`config.mk`:
```
export PLATFORM = ihp-sg13g2
export DESIGN_NAME = clk_div_ctrl
export DESIGN_NICKNAME = d
export VERILOG_FILES = /design/src/rtl/clk_div_ctrl.sv
export SDC_FILE = /design/constraint.sdc
export NUM_CORES = 1
export LEC_CHECK = 0
export BUFFER_PORTS_ARGS = -buffer_cell sg13g2_buf_2
export CAP_MARGIN = 20
export CORE_MARGIN = 20
export CORE_UTILIZATION = 35
export CTS_BUF_LIST = sg13g2_buf_8
export DETAILED_ROUTE_END_ITERATION = 8
export GPL_TIMING_DRIVEN = 1
export PLACE_DENSITY_LB_ADDON = 0.15
export REMOVE_ABC_BUFFERS = 1
export SKIP_CTS_REPAIR_TIMING = 1
export SYNTH_ARGS = -nofsm -noshare
export SYNTH_HDL_FRONTEND = slang
export SYNTH_SLANG_ARGS = --single-unit
```
`constraint.sdc`:
```
create_clock -name clk_in -period 1.65 [get_ports clk_in]
set_input_delay 0.4125 -clock clk_in [delete_from_list [all_inputs] [get_ports clk_in]]
set_output_delay 0.4125 -clock clk_in [all_outputs]
set_load 0.02 [all_outputs]
```
`src/rtl/clk_div_ctrl.sv`:
```
// Run-time programmable 50%-duty clock divider with glitch-free ratio updates.
// Ratio changes and stops only take effect at the end of a full low phase.
module clk_div_ctrl #(
  parameter int          CNT_W        = 8,
  parameter int unsigned DEFAULT_HALF = 1
) (
  input  logic             clk_in,
  input  logic             srst,
  input  logic             en,
  input  logic             cfg_valid,
  output logic             cfg_ready,
  input  logic [CNT_W-1:0] cfg_half,
  output logic             cfg_err,
  output logic             clk_out,
  output logic             rise_tick,
  output logic             busy,
  output logic [CNT_W-1:0] cur_half
);

  typedef enum logic [1:0] {IDLE, RUN, STOPPING} state_t;

  state_t           state;
  logic [CNT_W-1:0] cnt;
  logic [CNT_W-1:0] pend_half;
  logic             pend_valid;

  logic accept;
  logic accept_nz;
  logic at_wrap;
  logic low_end;

  assign accept    = cfg_valid && !pend_valid;
  assign accept_nz = accept && (cfg_half != '0);
  assign at_wrap   = (cnt == cur_half - CNT_W'(1));
  assign low_end   = at_wrap && !clk_out;

  assign cfg_ready = ~pend_valid;
  assign busy      = (state != IDLE);

  always_ff @(posedge clk_in) begin
    if (srst) begin
      state      <= IDLE;
      cnt        <= '0;
      clk_out    <= 1'b0;
      rise_tick  <= 1'b0;
      cfg_err    <= 1'b0;
      cur_half   <= CNT_W'(DEFAULT_HALF);
      pend_half  <= '0;
      pend_valid <= 1'b0;
    end else begin
      rise_tick <= 1'b0;
      cfg_err   <= accept && (cfg_half == '0);
      case (state)
        IDLE: begin
          cnt     <= '0;
          clk_out <= 1'b0;
          if (en) begin
            state     <= RUN;
            clk_out   <= 1'b1;
            rise_tick <= 1'b1;
            // A config taken on the start edge waits for the first low-end.
            if (accept_nz) begin
              pend_half  <= cfg_half;
              pend_valid <= 1'b1;
            end
          end else if (accept_nz) begin
            cur_half <= cfg_half;
          end
        end
        RUN, STOPPING: begin
          if (at_wrap) begin
            cnt     <= '0;
            clk_out <= ~clk_out;
          end else begin
            cnt <= cnt + CNT_W'(1);
          end
          if (low_end) begin
            if (pend_valid) begin
              cur_half   <= pend_half;
              pend_valid <= 1'b0;
            end
            if (state == STOPPING) begin
              clk_out <= 1'b0;
              state   <= IDLE;
            end else begin
              rise_tick <= 1'b1;
              if (!en) state <= STOPPING;
            end
          end else if (state == RUN && !en) begin
            state <= STOPPING;
          end else if (state == STOPPING && en) begin
            state <= RUN;
          end
          if (accept_nz) begin
            pend_half  <= cfg_half;
            pend_valid <= 1'b1;
          end
        end
        default: state <= IDLE;
      endcase
    end
  end

endmodule

```
# Word level (Yosys, flattened, before mapping)
# Index checks and enable logic that the tools add are counted.
# op_classes
n_addsub,2
n_eq_ne,11
mux,30
bitwise,2
reduce_logical,19
# op_table
operator,n
$mux W8,7
$pmux W8 S2,3
$mux W2,6
$mux W1,10
$ne A2 B2 Y1 const B,5
$add A8 B1 Y8 const B,1
$eq A8 B8 Y1,1
$logic_not A8 Y1,1
$ne A4 B4 Y1 const B,2
$reduce_bool A8 Y1,1
$sub A8 B1 Y8 const B,1
$logic_and A1 B1 Y1,6
$pmux W1 S2,3
$reduce_and A5 Y1,1
$pmux W2 S2,1
$reduce_and A4 Y1,1
$reduce_bool A2 Y1,2
$logic_not A1 Y1,3
$ne A3 B3 Y1 const B,1
$reduce_and A3 Y1,1
$eq A2 B1 Y1 const B,1
$eq A2 B2 Y1 const B,1
$logic_not A2 Y1,1
$not A1 Y1,2
2 further kinds,2
# word_totals
ff_bits,30
in_bits,12
elab_cells,72

# Longest topological paths before layout
# Gate-level depths: netlist of the first run.
# logic_depth
word_depth,6
mapped_depth,8
mapped_depth_nobuf,7

# Least setup slack after synthesis of the first run
# No wires, ideal clock.
# synth_path
path_kind,register to register
from,register cur_half[1]
to,register cur_half[1]
setup_ps,122
arrival_ps,1377
setup_slack_ps,151
path_stages_with_launch,8
path_buffers,0
period_less_slack_ps,1499
path_cell_list,dfrbpq_1 -> or4_2 -> nor4_2 -> nor3_1 -> a221oi_1 -> nor3_2 -> a21oi_2 -> mux2_1
# synth_between
elab_chain_len,5
# synth_lines
item,line_no,text
"start, declared",17,output logic [CNT_W-1:0] cur_half
"start signal, assigned",47,cur_half <= CNT_W'(DEFAULT_HALF);
"start signal, assigned",67,cur_half <= cfg_half;
"start signal, assigned",79,cur_half <= pend_half;
$sub A8 B1 Y8,34,assign at_wrap = (cnt == cur_half - CNT_W'(1));
$eq A8 B8 Y1,34,
$logic_and A1 B1 Y1,35,assign low_end = at_wrap && !clk_out;
$ne A2 B2 Y1 (no source line),-,
$reduce_and A5 Y1 (no source line),-,
# Every way passes these cells.
# A chain may end at the register's enable or synchronous reset.

# Worst setup path after layout of the first run
# layout_path
from,register cur_half[1]
to,register cur_half[3]
# Same word-level chain as after synthesis.

==> summary.txt, run 1 <==
Power and ir drop
  – Leakage: 312.7 nW
  – Power Dens Cells: 528.7 nW/um^2
  – Worst IR Drop VDD: 3.042 mV

Worst setup path
  – R2r setup slk: 0.18 ns
  – Crit Reg-Reg Startpoint: cur_half[1]$_SDFFE_PP0P_
  – Setup crit start kind: register
  – WP data arrival: 1.52 ns
  – Crit path max fanout: 8
  – CP Class: register to register
  – Critical Path Sink Type: register
  – Critical R2R Capture: cur_half[3]$_SDFFE_PP0P_
  – CP required: 1.70 ns
  – FF-to-FF path depth: 8

Hold path
  – Hold crit path type: register to register
  – Hold path cells: 1
  – Hold_sp: state[1]$_SDFFE_PP0P_
  – Hold endpoint: state[0]$_SDFFE_PP0P_

Placement
  – Final HPWL DP: 4684 microns
  – Placed Cells: 265
  – DP Worst Slack: 0.07007 ns
  – Port bufs: 24
  – Routability cong.: 0.5025

Clock tree
  – Num CTS Buffers: 9
  – Later-pin clock latency in the skew report: 0.17 ns
  – H-tree Lvls: 3
  – Clk root buf: buf_8
  – Clock-pin slew on the worst setup and hold paths: 0.03 ns
  – CTS sink cnt: 30
  – CTS tree: done
  – Clk buf depth: 2

Timing
  – Final setup vio count: 0
  – Max-fanout violation count: 0
  – Final worst slack: 0.1836 ns
  – Layout Skew: 0.002377 ns
  – Slew @ Worst Pin: 0.3347 ns
  – Max-slew violation count: 0
  – RSZ-0062 raised after global routing: no
  – Final hold violations: 0
  – Max-Slew Margin vs Limit: 86.65%
  – Min Tclk post-route: 1.466 ns
  – Max Fclk: 681.9 MHz
  – Post-route clock period utilization: 88.87%
  – Fin Hold WS: 0.3278 ns
  – TNS Setup: 0 ns

Layout
  – Number of fill cells in the layout: 538
  – Fin cells: 277
  – Layout area overhead: 22.71%
  – Fin util: 45.92%
  – Antenna Cells: 0
  – Ratio of cells with drive above 1 in the final layout: 15.16%
  – Final Net Count: 289

Floorplanning
  – I/O pin total: 25
  – Die height: 136.7 microns
  – Core ar.: 8753 sq um
  – Initial core utilization: 37.42%
  – Row count: 24
  – DIE AREA: 18700 sq um
  – Die width: 136.7 microns
  – Well-Tap Cells: 0

Detailed routing
  – Routed vias/inst: 5.422
  – Final Routed Wirelength: 5977 microns
  – Detailed Routing Iterations Pass 1: 4
  – Routed length per instance: 21.58 microns
  – DR vias: 1502
  – Post-DRT Antenna Nets: 0
  – Initial DRC Count: 59
  – Number of remaining DRC errors: 0

Global route
  – Global-route wire length before repair: 9712 microns
  – GRT Util Overall: 4.901%
  – Initial antenna violation count: 0
  – GRT overflow: 0
  – Pin count of the biggest net entering global routing: 9
  – Number of global-route vias before repair: 1587

Synthesis
  – Sequential cell area fraction in the yosys report: 44.88%
  – Compound-Gate Fraction of Synth Area: 9.418%
  – Cell Area, Synth: 3275 sq um
  – Mapped Cells: 203
  – Multiplexer share of the synthesized area: 9.972%
  – Yosys top cell by area: dfrbpq_1
  – Seq cells post-synth: 30
  – Count leader, synth: dfrbpq_1
  – Synth Area per Inst: 16.13 sq um
  – Warnings, synthesis: 1
  – Largest family of logic cells by synthesized area: simple AND/OR/NAND/NOR gates
  – Xor/xnor cell area share of the yosys netlist: 3.989%
  – Simple-gate share of the synthesized area: 28.20%
  – Synth area leaders: dfrbpq_1 (45%), mux2_1 (10%), a21oi_1 (5.0%)
  – Top-area cell type share of the netlist area: 44.88%
  – Unique masters post-synth: 29
  – Top cells by count, synth: dfrbpq_1 (30), nand2_1 (22), a21oi_1 (18), mux2_1 (18), nor2b_1 (16)
  – Top FF cell, synth: dfrbpq_1

Status
  – Status: completed

Flow run
  – Max Cap Viol: 0
==> per-stage QoR <==
stage | cell area (sq um) | power [mW]
after global routing | 4019 | 2.231
after CTS | 3990 | 2.127
final | 4019 | 2.125
after floorplan | 3426 | 1.375
after global placement | 3767 | 1.502
after detailed placement | 3767 | 1.503
==> placed cells by master (no fill, tap or decap), drive strengths merged, types with 11 or more instances in the layout <==
cell type,n
buf,51
dfrbpq,30
tiehi,30
nand2,22
a21oi,19
mux2,18
nor2b,16
nor4,13
nor3,13
nor2,11
inv,11
==> routing by layer <==
| layer | share of wire, % | track usage (%) | vias up | wire length, microns |
|---|---|---|---|---|
| Metal5 | 0 | 0 | - | 0 |
| Metal4 | 0.47 | 0 | 0 | 28 |
| Metal3 | 48 | 8.584 | 10 | 2871 |
| Metal2 | 51 | 11.30 | 640 | 3076 |
| Metal1 | - | - | 852 | - |
==> area by class of cell <==
cell class                      instances  area [sq um]  area share (%)
Inverter                                9         48.99           1.219
Timing Repair Buffer                   42         364.7           9.074
Tie cell                               30         217.7           5.418
Sequential cell                        30          1470           36.57
Clock buffer                            9         212.3           5.282
Clock inverter                          2         10.89          0.2709
Multi-Input combinational cell        155          1695           42.17
==> logic make-up (layout without fill, tap and decap cells) <==
family,count (synthesis),count (layout)
buffers and inverters,17,62
other,1,30
DFF,30,30
muxes,18,18
and+or+nand+nor,99,99
xor gates and xnor gates,9,9
AOI/OAI and AO/OA,29,29
==> sequential cells by signal, summed over array words and instances (netlist names) <==
name        cells
state           2
cnt             8
pend_half       8
rise_tick       1
pend_valid      1
cfg_err         1
clk_out         1
cur_half        8
==> worst max path at each step <==
stage	from	end	cells past startpoint
after floorplan	cur_half[1]$_SDFFE_PP0P_	cur_half[1]$_SDFFE_PP0P_	7
after global placement	cfg_half[7]	cur_half[0]$_SDFFE_PP1P_	6
after detailed placement	cfg_half[7]	cur_half[2]$_SDFFE_PP0P_	6
after CTS	cur_half[1]$_SDFFE_PP0P_	cur_half[2]$_SDFFE_PP0P_	7
after global routing	cur_half[1]$_SDFFE_PP0P_	rise_tick$_SDFF_PP0_	8
final	cur_half[1]$_SDFFE_PP0P_	cur_half[3]$_SDFFE_PP0P_	8
==> critical path, cell delays in order (launching register included) <==
cell	delay (ns)
dfrbpq_1	0.20
or4_2	0.28
nor4_2	0.14
nor3_1	0.07
a221oi_1	0.23
nor3_2	0.08
a21oi_2	0.09
buf_8	0.10
mux2_1	0.15
==> power breakdown <==
part	total, mW	internal, mW	switching (mW)
clock	0.616	0.402	0.213
combinational	0.418	0.198	0.220
sequential	1.09	1.05	0.0364
Power figures use the tool's default switching activity.
==> run 2: changes to the inputs <==
--- a/config.mk
+++ b/config.mk
@@ -7,9 +7,11 @@
 export LEC_CHECK = 0
 export BUFFER_PORTS_ARGS = -buffer_cell sg13g2_buf_2
 export CAP_MARGIN = 20
+export CELL_PAD_IN_SITES_DETAIL_PLACEMENT = 1
+export CELL_PAD_IN_SITES_GLOBAL_PLACEMENT = 2
 export CORE_MARGIN = 20
 export CORE_UTILIZATION = 35
-export CTS_BUF_LIST = sg13g2_buf_8
+export CTS_BUF_LIST = sg13g2_buf_2
 export DETAILED_ROUTE_END_ITERATION = 8
 export GPL_TIMING_DRIVEN = 1
 export PLACE_DENSITY_LB_ADDON = 0.15
==> run 2 against run 1 <==
Compared with the run above:
- count of clock-buffer cells in the layout unchanged
- sequential power about the same
- hold slack lost 0.0077 ns
- wire length grew 7.1%
- non-clock buffer count rose by 3
- worst setup slack lost 0.031 ns
- sequential share of layout area is 1.0 points higher
- clock skew rose by 0.0050 ns
- largest power group unchanged
==> summary.txt, run 2 (synthesis results as in run 1) <==
Layout
  – Most frequent cells in the layout: buf_2 (33), dfrbpq_1 (30), tiehi (30)
  – Seq. cell area: 1470 sq um
  – Most common cell after layout, fill and taps aside: buf_2
  – Fin util: 44.69%
  – Fin cells: 280
  – Ratio of cells with drive above 1 in the final layout: 15.00%
  – Biggest regs: cnt (8), cur_half (8), pend_half (8)
  – Antenna Cells: 0
  – Multi-input gate area: 1689 sq um
  – Final Net Count: 292
  – Number of fill cells in the layout: 635
  – Layout area overhead: 19.45%

Global route
  – Pin count of the biggest net entering global routing: 9
  – Number of global-route vias before repair: 1722
  – GRT overflow: 0
  – Initial antenna violation count: 0
  – GRT Util Overall: 5.084%
  – Global-route wire length before repair: 10330 microns

Detailed routing
  – Final Routed Wirelength: 6402 microns
  – Routed vias/inst: 5.543
  – DR vias: 1552
  – Number of remaining DRC errors: 0
  – Initial DRC Count: 52
  – Post-DRT Antenna Nets: 0
  – Detailed Routing Iterations Pass 1: 4
  – Routed length per instance: 22.86 microns

Worst setup path
  – Cell mode on critical path: nor4_1
  – Setup crit start kind: register
  – Worst-path cell chain: buf_1, inv_1, nor4_1, a221oi_1, or3_1, or2_2, a21oi_1, nor4_1
  – Slowest Stage Delay on Critical Path: 0.24 ns
  – WP data arrival: 1.61 ns
  – R2r setup slk: 0.15 ns
  – CP required: 1.76 ns
  – Crit path max fanout: 6
  – Critical Path Sink Type: register
  – CP Class: register to register
  – CP max stage cell: dfrbpq_1

Placement
  – Placed Cells: 269
  – Final HPWL DP: 5048 microns
  – DP Worst Slack: 0.1196 ns
  – Routability cong.: 0.4818
  – Port bufs: 24

Power and ir drop
  – Worst IR Drop VDD: 5.537 mV
  – Power Dens Cells: 458.0 nW/um^2
  – Leakage: 290.0 nW

Floorplanning
  – DIE AREA: 18700 sq um
  – I/O pin total: 25
  – Well-Tap Cells: 0
  – Die height: 136.7 microns
  – Initial core utilization: 37.42%
  – Die width: 136.7 microns
  – Core ar.: 8753 sq um
  – Row count: 24

Timing
  – Max-fanout violation count: 0
  – Final hold violations: 0
  – Final worst slack: 0.1521 ns
  – Post-route clock period utilization: 90.78%
  – RSZ-0062 raised after global routing: no
  – TNS Setup: 0 ns
  – Max-Slew Margin vs Limit: 85.34%
  – Final setup vio count: 0
  – Max Fclk: 667.6 MHz
  – Layout Skew: 0.007361 ns
  – Max-slew violation count: 0
  – Slew @ Worst Pin: 0.3675 ns
  – Min Tclk post-route: 1.498 ns

Clock tree
  – Num CTS Buffers: 9
  – Later-pin clock latency in the skew report: 0.24 ns
  – Clock-pin slew on the worst setup and hold paths: 0.06 ns
  – Clk root buf: buf_2
  – CTS sink cnt: 30
  – Clk buf depth: 2
  – H-tree Lvls: 3
  – CTS tree: done

Status
  – Status: completed

Hold path
  – Hold crit path type: primary input to register

Flow run
  – Max Cap Viol: 0
run 2: cell types whose count changed in the layout (fill, tap and decap cells not counted):
cell,before,now
a21oi_1,17,18
buf_2,24,33
buf_4,0,1
buf_8,10,1
a21oi_2,2,1
buf_1,17,19
run 2: path summary, 6_finish.rpt:
path                         end                      from  depth (start not counted)
max          cnt[4]$_SDFFE_PP0P_  cur_half[0]$_SDFFE_PP1P_                          8
max reg2reg  cnt[4]$_SDFFE_PP0P_  cur_half[0]$_SDFFE_PP1P_                          8
min          cnt[0]$_SDFFE_PP0P_                      srst                          2
min reg2reg  cnt[1]$_SDFFE_PP0P_       cnt[1]$_SDFFE_PP0P_                          2
run 2: cell type report:
cell class	count	share of cell area (%)
clock buffers	9	2.087
tie cells	30	5.566
multi-input cells	155	43.18
repair buffers	45	10.06
clock inverters	2	0.2783
flip-flops and latches	30	37.57
inverters	9	1.252
run 2: per-stage QoR:
| stage | cell area, sq um | hold slack [ns] | total power, mW |
|---|---|---|---|
| finish | 3912 | 0.3202 | 1.792 |
| global route | 3912 | 0.2951 | 1.889 |
| CTS | 3912 | 0.3017 | 1.818 |
| detailed placement | 3819 | 0.3295 | 1.527 |
| global placement | 3819 | 0.3348 | 1.524 |
| floorplan | 3426 | 0.2929 | 1.375 |
run 2: worst max-delay path, delay by kind of cell (launching register included):
family	cells	cell delay [ns]
compound gates	2	0.35
buf+inv	2	0.20
flops	1	0.24
simple gates	4	0.58
run 2: where the power goes:
group,internal (mW),switching [mW]
Clock,0.110,0.174
Combinational,0.201,0.222
Sequential,1.05,0.0370
Total,1.36,0.433
run 2: routing by layer:
metal	wire (microns)	global-route usage (%)
Metal2	3419	12.27
Metal3	2973	8.486
Metal4	9	0
Metal5	0	0
==> run 3: changes to the inputs <==
--- a/config.mk
+++ b/config.mk
@@ -10,7 +10,7 @@
 export CELL_PAD_IN_SITES_DETAIL_PLACEMENT = 1
 export CELL_PAD_IN_SITES_GLOBAL_PLACEMENT = 2
 export CORE_MARGIN = 20
-export CORE_UTILIZATION = 35
+export CORE_UTILIZATION = 39
 export CTS_BUF_LIST = sg13g2_buf_2
 export DETAILED_ROUTE_END_ITERATION = 8
 export GPL_TIMING_DRIVEN = 1
==> run 3 against run 2 <==
Compared with the run above:
- sequential share of layout area is 0.25 points higher
- cell count is 1.4% lower
- count of clock-buffer cells in the layout stayed put
- die area is 7.3% lower
- total power is 0.72% higher
- sequential cell count stayed put
- worst setup slack better by 0.014 ns
- critical path depth is 1 higher
- fmax is 0.96% higher
- largest cell class unchanged
==> summary.txt, run 3 (synthesis results as in run 1) <==
Timing
  – Slew @ Worst Pin: 0.3573 ns
  – Max Fclk: 674.0 MHz
  – Layout Skew: 0.008273 ns
  – Final worst slack: 0.1664 ns
  – Final hold violations: 0
  – Max-Slew Margin vs Limit: 85.75%
  – Min Tclk post-route: 1.484 ns
  – TNS Setup: 0 ns
  – Final setup vio count: 0
  – Max-slew violation count: 0
  – Max-fanout violation count: 0
  – RSZ-0062 raised after global routing: no
  – Post-route clock period utilization: 89.92%

Layout
  – Most common cell after layout, fill and taps aside: buf_2
  – Antenna Cells: 0
  – Fin cells: 276
  – Fin util: 49.02%
  – Number of fill cells in the layout: 571
  – Most frequent cells in the layout: buf_2 (36), dfrbpq_1 (30), tiehi (30)
  – Ratio of cells with drive above 1 in the final layout: 16.30%
  – Biggest regs: cnt (8), cur_half (8), pend_half (8)
  – Final Cell Area: 3886 sq um
  – Layout area overhead: 18.67%
  – Final Net Count: 288

Power and ir drop
  – Worst IR Drop VDD: 2.356 mV
  – Leakage: 242.6 nW
  – Power Dens Cells: 464.3 nW/um^2

Worst setup path
  – WP data arrival: 1.62 ns
  – Critical Path Sink Type: register
  – Crit Reg-Reg Startpoint: cur_half[3]$_SDFFE_PP0P_
  – Crit path max fanout: 7
  – Setup crit start kind: register
  – CP required: 1.79 ns
  – Worst setup startpoint: cur_half[3]$_SDFFE_PP0P_
  – Worst-path cell chain: or4_2, nor4_2, nor3_1, a221oi_1, buf_2, nor3_2, a21oi_2, buf_8, mux2_1
  – Critical R2R Capture: cur_half[4]$_SDFFE_PP0P_
  – CP max stage cell: or4_2
  – FF-to-FF path depth: 9
  – Slowest Stage Delay on Critical Path: 0.26 ns
  – CP Class: register to register
  – Worst setup endpoint: cur_half[4]$_SDFFE_PP0P_
  – R2r setup slk: 0.17 ns

Floorplanning
  – Initial core utilization: 41.30%
  – DIE AREA: 17330 sq um
  – Row count: 23
  – Die width: 131.6 microns
  – Well-Tap Cells: 0
  – Die height: 131.6 microns
  – I/O pin total: 25
  – Core ar.: 7929 sq um

Clock tree
  – Clock-pin slew on the worst setup and hold paths: 0.05 ns
  – CTS sink cnt: 30
  – CTS tree: done
  – H-tree Lvls: 3
  – Clk root buf: buf_2
  – Num CTS Buffers: 9
  – Later-pin clock latency in the skew report: 0.25 ns
  – Clk buf depth: 2

Global route
  – Pin count of the biggest net entering global routing: 9
  – Initial antenna violation count: 0
  – GRT overflow: 0
  – Number of global-route vias before repair: 1726
  – Global-route wire length before repair: 10400 microns
  – GRT Util Overall: 5.336%

Detailed routing
  – Final Routed Wirelength: 6350 microns
  – Routed vias/inst: 5.514
  – Post-DRT Antenna Nets: 0
  – Detailed Routing Iterations Pass 1: 4
  – DR vias: 1522
  – Number of remaining DRC errors: 0
  – Routed length per instance: 23.01 microns
  – Initial DRC Count: 67

Placement
  – Final HPWL DP: 4975 microns
  – DP Worst Slack: 0.04826 ns
  – Placed Area: 3763 sq um
  – Placed Cells: 264
  – Port bufs: 24
  – Routability cong.: 0.4852

Hold path
  – Hold crit path type: register to register

Status
  – Status: completed

Flow run
  – Max Cap Viol: 0
-- run 3: report_power, final --
part / internal (mW) / total (mW) / switching [mW]
logic: 0.201 / 0.428 / 0.227
clock network: 0.110 / 0.292 / 0.182
registers: 1.05 / 1.08 / 0.0373
total: 1.36 / 1.80 / 0.446
-- run 3: cell type report --
cell class                      count  area (sq um)  area share [%]
Multi-Input combinational cell    155          1695           43.60
Sequential cell                    30          1470           37.82
Timing Repair Buffer               41         362.9           9.337
Tie cell                           30         217.7           5.602
Clock buffer                        9         81.65           2.101
Inverter                            9         48.99           1.261
Clock inverter                      2         10.89          0.2801
-- run 3: worst min-delay path by stage --
| stage | start | to | depth (start not counted) |
|---|---|---|---|
| CTS | srst | cnt[0]$_SDFFE_PP0P_ | 2 |
| global route | srst | cnt[0]$_SDFFE_PP0P_ | 2 |
| global placement | cnt[1]$_SDFFE_PP0P_ | cnt[1]$_SDFFE_PP0P_ | 2 |
| floorplan | pend_valid$_SDFFE_PP0P_ | cfg_err$_SDFF_PP0_ | 1 |
| detailed placement | cnt[1]$_SDFFE_PP0P_ | cnt[1]$_SDFFE_PP0P_ | 2 |
| finish | cnt[1]$_SDFFE_PP0P_ | cnt[1]$_SDFFE_PP0P_ | 2 |
-- run 3: worst max-delay path, delay by kind of cell, from the launching register on --
family	cells	cell delay, ns
AOI/OAI and AO/OA	2	0.25
buffers and inverters	2	0.24
DFF	1	0.23
muxes	1	0.16
and+or+nand+nor	4	0.49
-- run 3: per-stage QoR --
| stage | power (mW) | hold WS, ns |
|---|---|---|
| 2_1_floorplan | 1.375 | 0.2929 |
| 3_3_place_gp | 1.509 | 0.3242 |
| 3_5_place_dp | 1.515 | 0.3340 |
| 4_1_cts | 1.807 | 0.3293 |
| 5_1_grt | 1.900 | 0.3114 |
| 6_report | 1.804 | 0.3369 |
-- run 3: layer usage --
layer,global-route usage [%],up-vias,routed length [microns],share of wire [%]
Metal1,-,846,-,-
Metal2,14.01,670,3600,57
Metal3,8.080,6,2720,43
Metal4,0,0,29,0.46
Metal5,0,-,0,0
